--- config.mk ---
export PLATFORM = asap7
export DESIGN_NAME = scalar_operand_stage
export DESIGN_NICKNAME = d
export VERILOG_FILES = /design/src/rtl/scalar_pkg.sv /design/src/rtl/scalar_forward_unit.sv /design/src/rtl/scalar_operand_stage.sv
export SDC_FILE = /design/constraint.sdc
export NUM_CORES = 1
export LEC_CHECK = 0
export BUFFER_PORTS_ARGS = -buffer_cell BUFx2_ASAP7_75t_R
export CAP_MARGIN = 0
export CORE_ASPECT_RATIO = 1.25
export CORE_UTILIZATION = 47
export CORNER = WC
export CTS_BUF_LIST = BUFx8_ASAP7_75t_R
export DETAILED_ROUTE_END_ITERATION = 8
export HOLD_SLACK_MARGIN = 3.0
export PLACE_DENSITY = 0.81
export SETUP_SLACK_MARGIN = 2.0
export SKIP_CTS_REPAIR_TIMING = 1
export SYNTH_ARGS = -nofsm -noshare
export SYNTH_HDL_FRONTEND = slang
export SYNTH_SLANG_ARGS = --single-unit
--- constraint.sdc ---
# times in ps, capacitances in fF
create_clock -name clk -period 310 [get_ports clk]
set_clock_uncertainty 10 [all_clocks]
set_input_delay 15.5 -clock clk [delete_from_list [all_inputs] [get_ports clk]]
set_output_delay 15.5 -clock clk [all_outputs]
set_load 1 [all_outputs]
--- src/rtl/scalar_pkg.sv ---
// scalar_pkg: shared ALU select encoding, default widths and bubble values for the scalar pipeline.
package scalar_pkg;
  localparam int N_DEF = 32;
  localparam int R_DEF = 4;
  localparam logic [2:0] SEL_ZERO = 3'd0;
  localparam logic [2:0] SEL_PASS = 3'd1;
  localparam logic [2:0] SEL_ADD = 3'd2;
  localparam logic [2:0] SEL_SUB = 3'd3;
  localparam logic [2:0] SEL_MUL = 3'd4;
  localparam logic [2:0] SEL_DIV = 3'd5;
  localparam logic BUBBLE_VALID = 1'b0;
  localparam logic [2:0] BUBBLE_SEL = SEL_ZERO;
  function automatic logic sel_reserved(input logic [2:0] sel);
    return sel > SEL_DIV;
  endfunction
endpackage

--- src/rtl/scalar_forward_unit.sv ---
// scalar_forward_unit: resolves one source operand from EX/MEM, MEM/WB or the register file.
module scalar_forward_unit #(
  parameter int N = 32,
  parameter int R = 4
) (
  input  logic [R-1:0] addr,
  input  logic [N-1:0] rf_data,
  input  logic         exm_reg_write,
  input  logic [R-1:0] exm_rd_addr,
  input  logic [N-1:0] exm_data,
  input  logic         wb_reg_write,
  input  logic [R-1:0] wb_rd_addr,
  input  logic [N-1:0] wb_data,
  output logic [N-1:0] value
);
  always_comb
    value = (addr == '0) ? '0 :
            (exm_reg_write && exm_rd_addr == addr) ? exm_data :
            (wb_reg_write && wb_rd_addr == addr) ? wb_data : rf_data;
endmodule

--- src/rtl/scalar_operand_stage.sv ---
// scalar_operand_stage: ID/EX register stage producing forwarded ALU operands and retire sideband.
module scalar_operand_stage
  import scalar_pkg::*;
#(
  parameter int N = N_DEF,
  parameter int R = R_DEF
) (
  input  logic         clk,
  input  logic         rst,
  input  logic         id_valid,
  input  logic [R-1:0] id_rs1_addr,
  input  logic [R-1:0] id_rs2_addr,
  input  logic [N-1:0] id_rs1_data,
  input  logic [N-1:0] id_rs2_data,
  input  logic [N-1:0] id_imm,
  input  logic         id_use_imm,
  input  logic [2:0]   id_sel,
  input  logic [R-1:0] id_rd_addr,
  input  logic         id_reg_write,
  input  logic         id_flag_write,
  input  logic         exm_reg_write,
  input  logic [R-1:0] exm_rd_addr,
  input  logic [N-1:0] exm_data,
  input  logic         wb_reg_write,
  input  logic [R-1:0] wb_rd_addr,
  input  logic [N-1:0] wb_data,
  input  logic         stall,
  input  logic         flush,
  output logic         ex_valid,
  output logic [N-1:0] ex_A,
  output logic [N-1:0] ex_B,
  output logic [2:0]   ex_sel,
  output logic [R-1:0] ex_rd_addr,
  output logic         ex_reg_write,
  output logic         ex_flag_write
);
  logic [N-1:0] rs1_val, rs2_val;
  logic retire;
  scalar_forward_unit #(.N(N), .R(R)) u_fwd_rs1 (
    .addr(id_rs1_addr), .rf_data(id_rs1_data),
    .exm_reg_write(exm_reg_write), .exm_rd_addr(exm_rd_addr), .exm_data(exm_data),
    .wb_reg_write(wb_reg_write), .wb_rd_addr(wb_rd_addr), .wb_data(wb_data),
    .value(rs1_val)
  );
  scalar_forward_unit #(.N(N), .R(R)) u_fwd_rs2 (
    .addr(id_rs2_addr), .rf_data(id_rs2_data),
    .exm_reg_write(exm_reg_write), .exm_rd_addr(exm_rd_addr), .exm_data(exm_data),
    .wb_reg_write(wb_reg_write), .wb_rd_addr(wb_rd_addr), .wb_data(wb_data),
    .value(rs2_val)
  );
  // reserved ops still flow to the ALU (which outputs zero) but must never retire
  assign retire = !sel_reserved(id_sel);
  always_ff @(posedge clk) begin
    if (rst || flush || (!stall && !id_valid)) begin
      ex_valid      <= BUBBLE_VALID;
      ex_A          <= '0;
      ex_B          <= '0;
      ex_sel        <= BUBBLE_SEL;
      ex_rd_addr    <= '0;
      ex_reg_write  <= 1'b0;
      ex_flag_write <= 1'b0;
    end else if (!stall) begin
      ex_valid      <= 1'b1;
      ex_A          <= rs1_val;
      ex_B          <= id_use_imm ? id_imm : rs2_val;
      ex_sel        <= id_sel;
      ex_rd_addr    <= id_rd_addr;
      ex_reg_write  <= id_reg_write && retire;
      ex_flag_write <= id_flag_write && retire;
    end
  end
endmodule
==> results.rst <==
.. list-table::
   :header-rows: 1

   * - Metric
     - Value
   * - Endpoint required time on the critical path
     - 370 ps
   * - Cell breakdown of the critical path
     - BUFx2 > XOR2x2 > OR4x2 > BUFx2 > OR3x1 > AO32x1
   * - M2 Wirelength
     - 784 um
   * - First-pass GRT wire length
     - 3.78 mm
   * - Maximum VDD drop
     - 2.12 mV
   * - Critical path startpoint category
     - input port
   * - Sink count of the clock tree
     - 74
   * - Placeable core area
     - 178 sq um
   * - Longest Clk Path Bufs
     - 2
   * - Static leakage power
     - 1320 nW
   * - Height of the die
     - 17.0 um
   * - Average wire per standard cell
     - 2.52 um
   * - GR Layer Usage M4
     - 0.0504
   * - Number of buffer cells added on primary ports
     - 266
   * - Capturing element type of the critical path
     - flop
   * - M3 usage in global routing
     - 0.268
   * - Cell Pwr Density
     - 5690 nW/um^2
   * - Slowest cell on crit path
     - OR4x2_ASAP7_75t_R
   * - Highest Clock Rate
     - 3670 MHz
   * - Summed negative setup slack over all endpoints
     - 0 ps
   * - Post-synthesis instance area
     - 85.1 sq um
   * - Clock slew at reported path FFs
     - 25 ps
   * - Worst setup path category
     - input port to flop
   * - Worst Path Arrival
     - 332 ps
   * - Drc violations
     - 0
   * - Ratio of routed vias to standard cells
     - 7.48
   * - Fraction of registers with async set/reset
     - 0
   * - Synthesized net count
     - 887
   * - Critical Path Most Common Cell
     - BUFx2_ASAP7_75t_R
   * - Placement row count
     - 55
   * - Final slew viol count
     - 0
   * - Total Nets Final
     - 1112
   * - Critical path fanouts, max
     - 11
   * - Ports
     - 267
   * - Residual overflow from global routing
     - 0
   * - Later-pin clock latency in the skew report
     - 77 ps
   * - Overall die area
     - 239 sq um
   * - TritonCTS Buffers
     - 9
   * - Top FF cell, synth
     - DFFHQNx1_ASAP7_75t_R
   * - GRT Util Overall
     - 0.130
   * - Transition time at the pin with the least slew margin
     - 90.0 ps
   * - Level count of the clock H-tree
     - 3
   * - Fill cell total of the finished layout
     - 978
   * - Synth warn
     - 1
   * - Status
     - finished, final reports clean
   * - Largest net degree at the start of global routing
     - 43
   * - Fraction of the cycle the final worst path needs
     - 0.880
   * - Sequential cell area in the final layout
     - 21.6 sq um
   * - Number of nets with antenna violations after detailed routing
     - 0
   * - Footprint of the multi-input gates
     - 46.8 sq um
   * - Max incr delay on CP
     - 85 ps
   * - Most frequent standard cell in the layout excluding fill and tap cells
     - BUFx2_ASAP7_75t_R
   * - DP Wirelength
     - 2.04 mm
   * - TritonCTS clock tree
     - done
   * - Unrepaired setup endpoints after global routing
     - no
   * - Worst rel slew slack
     - 0.719
   * - Placer's final routability congestion estimate
     - 0.605
   * - Register bit count reported by yosys
     - 74
   * - Vias in the first global route
     - 7238
   * - Max_cap viols
     - 0
   * - Final period demand of the worst path
     - 273 ps
   * - Routed length on M3
     - 1.26 mm
   * - Final-report setup violation count
     - 0
   * - Clk root buf
     - BUFx8_ASAP7_75t_R
   * - Global Route M2 Usage
     - 0.253
   * - Seq/Total Area, Yosys
     - 0.254
   * - Number of antenna cells inserted
     - 0
   * - Final hold vios
     - 0
   * - Worst hold-check path type
     - input port to flop
   * - Avg Synthesized Cell Area
     - 0.123 sq um
   * - Commonest non-fill, non-tap cells in the layout
     - 317 x BUFx2_ASAP7_75t_R, 77 x INVx1_ASAP7_75t_R, 74 x DFFHQNx1_ASAP7_75t_R, 67 x AND3x1_ASAP7_75t_R
   * - Total vias in the final route
     - 7729
   * - P&R area growth vs syn
     - 22.7%
   * - Die X-Extent
     - 14.0 um
   * - Initial core utilization
     - 0.478
   * - Number of iterations in the first detailed-routing pass
     - 5
   * - Overall routed net length
     - 2.60 mm
   * - Layer carrying the most global-route usage
     - M3
   * - DR WL M4
     - 357 um
   * - Mapped Cells
     - 694
   * - Final standard cell utilization of the core
     - 0.586
   * - Distinct cell type count after synthesis
     - 27
   * - Fraction of layout cells with a size suffix above 1
     - 0.579
   * - Initial detailed-routing violation count
     - 219
[power breakdown]
| part | switching, mW | leakage [nW] | total [mW] | internal (mW) |
|---|---|---|---|---|
| registers | 0.00200 | 192 | 0.236 | 0.233 |
| clock network | 0.0853 | 38.3 | 0.176 | 0.0904 |
| logic | 0.0818 | 1090 | 0.183 | 0.100 |
[state kept, by name, summed over array words and instances (netlist names)]
register,count
ex_A,32
ex_B,32
ex_rd_addr,4
ex_sel,3
ex_flag_write,1
ex_reg_write,1
ex_valid,1
[final cells by class]
class,count,area share
tap,110,0.0307
clock inverter,5,0.00349
inverter,79,0.0334
multi-input combinational,406,0.448
clock buffer,10,0.0168
timing repair buffer,349,0.261
sequential,74,0.207
[critical path: cells and delay by family]
family,cells,cell delay [ps]
buffers and inverters,2,88
AND/OR/NAND/NOR,2,135
AO/OA/AOI/OAI,1,47
XOR/XNOR,1,42
[path summary, 6_finish.rpt]
kind                                      start        to  slack (ps)  depth (start not counted)
worst max-delay path             id_rs1_addr[2]   ex_A[2]          37                          6
worst min-delay path            id_rs1_data[29]  ex_A[29]           5                          3
worst max register to register          ex_B[3]   ex_B[3]         107                          3
worst min register to register          ex_A[4]   ex_A[4]          85                          2
[metrics by stage]
step	area (sq um)	cells	worst slack (ps)	hold slack, ps	power, mW
5_1_grt	104	1033	37.8	3.18	0.610
6_report	104	1033	37.3	5.31	0.594
2_1_floorplan	85.2	694	-29.0	60.4	0.368
4_1_cts	102	1002	43.8	0.0311	0.589
3_3_place_gp	100	987	-40.3	83.8	0.419
3_5_place_dp	100	987	-43.5	84.6	0.420
[per-layer routing]
metal	vias up	part of all wire
M1	2893	-
M2	3914	0.30
M3	732	0.49
M4	190	0.14
M5	0	0.076
M6	0	0
M7	-	0
[Yosys cell counts (all sizes together) (5+ instances only)]
master	number	area [sq um]
OR3	32	2.80
DFFHQN	74	21.6
AO32	32	3.73
AO221	32	4.67
BUF	135	13.3
AND3	69	6.27
AND2	5	0.437
AO211	32	7.46
XNOR2	11	1.81
INV	79	3.46
AO21	66	5.77
OA21	66	6.74
OA211	41	4.78
OR2	7	0.612
[cells by family after synthesis]
logic type	after synthesis	synth area share
compound gates	269	0.390
xor+xnor	15	0.0288
buf+inv	214	0.197
flops	74	0.254
simple gates	122	0.131
Note: power is estimated with default switching activity, not from simulation.
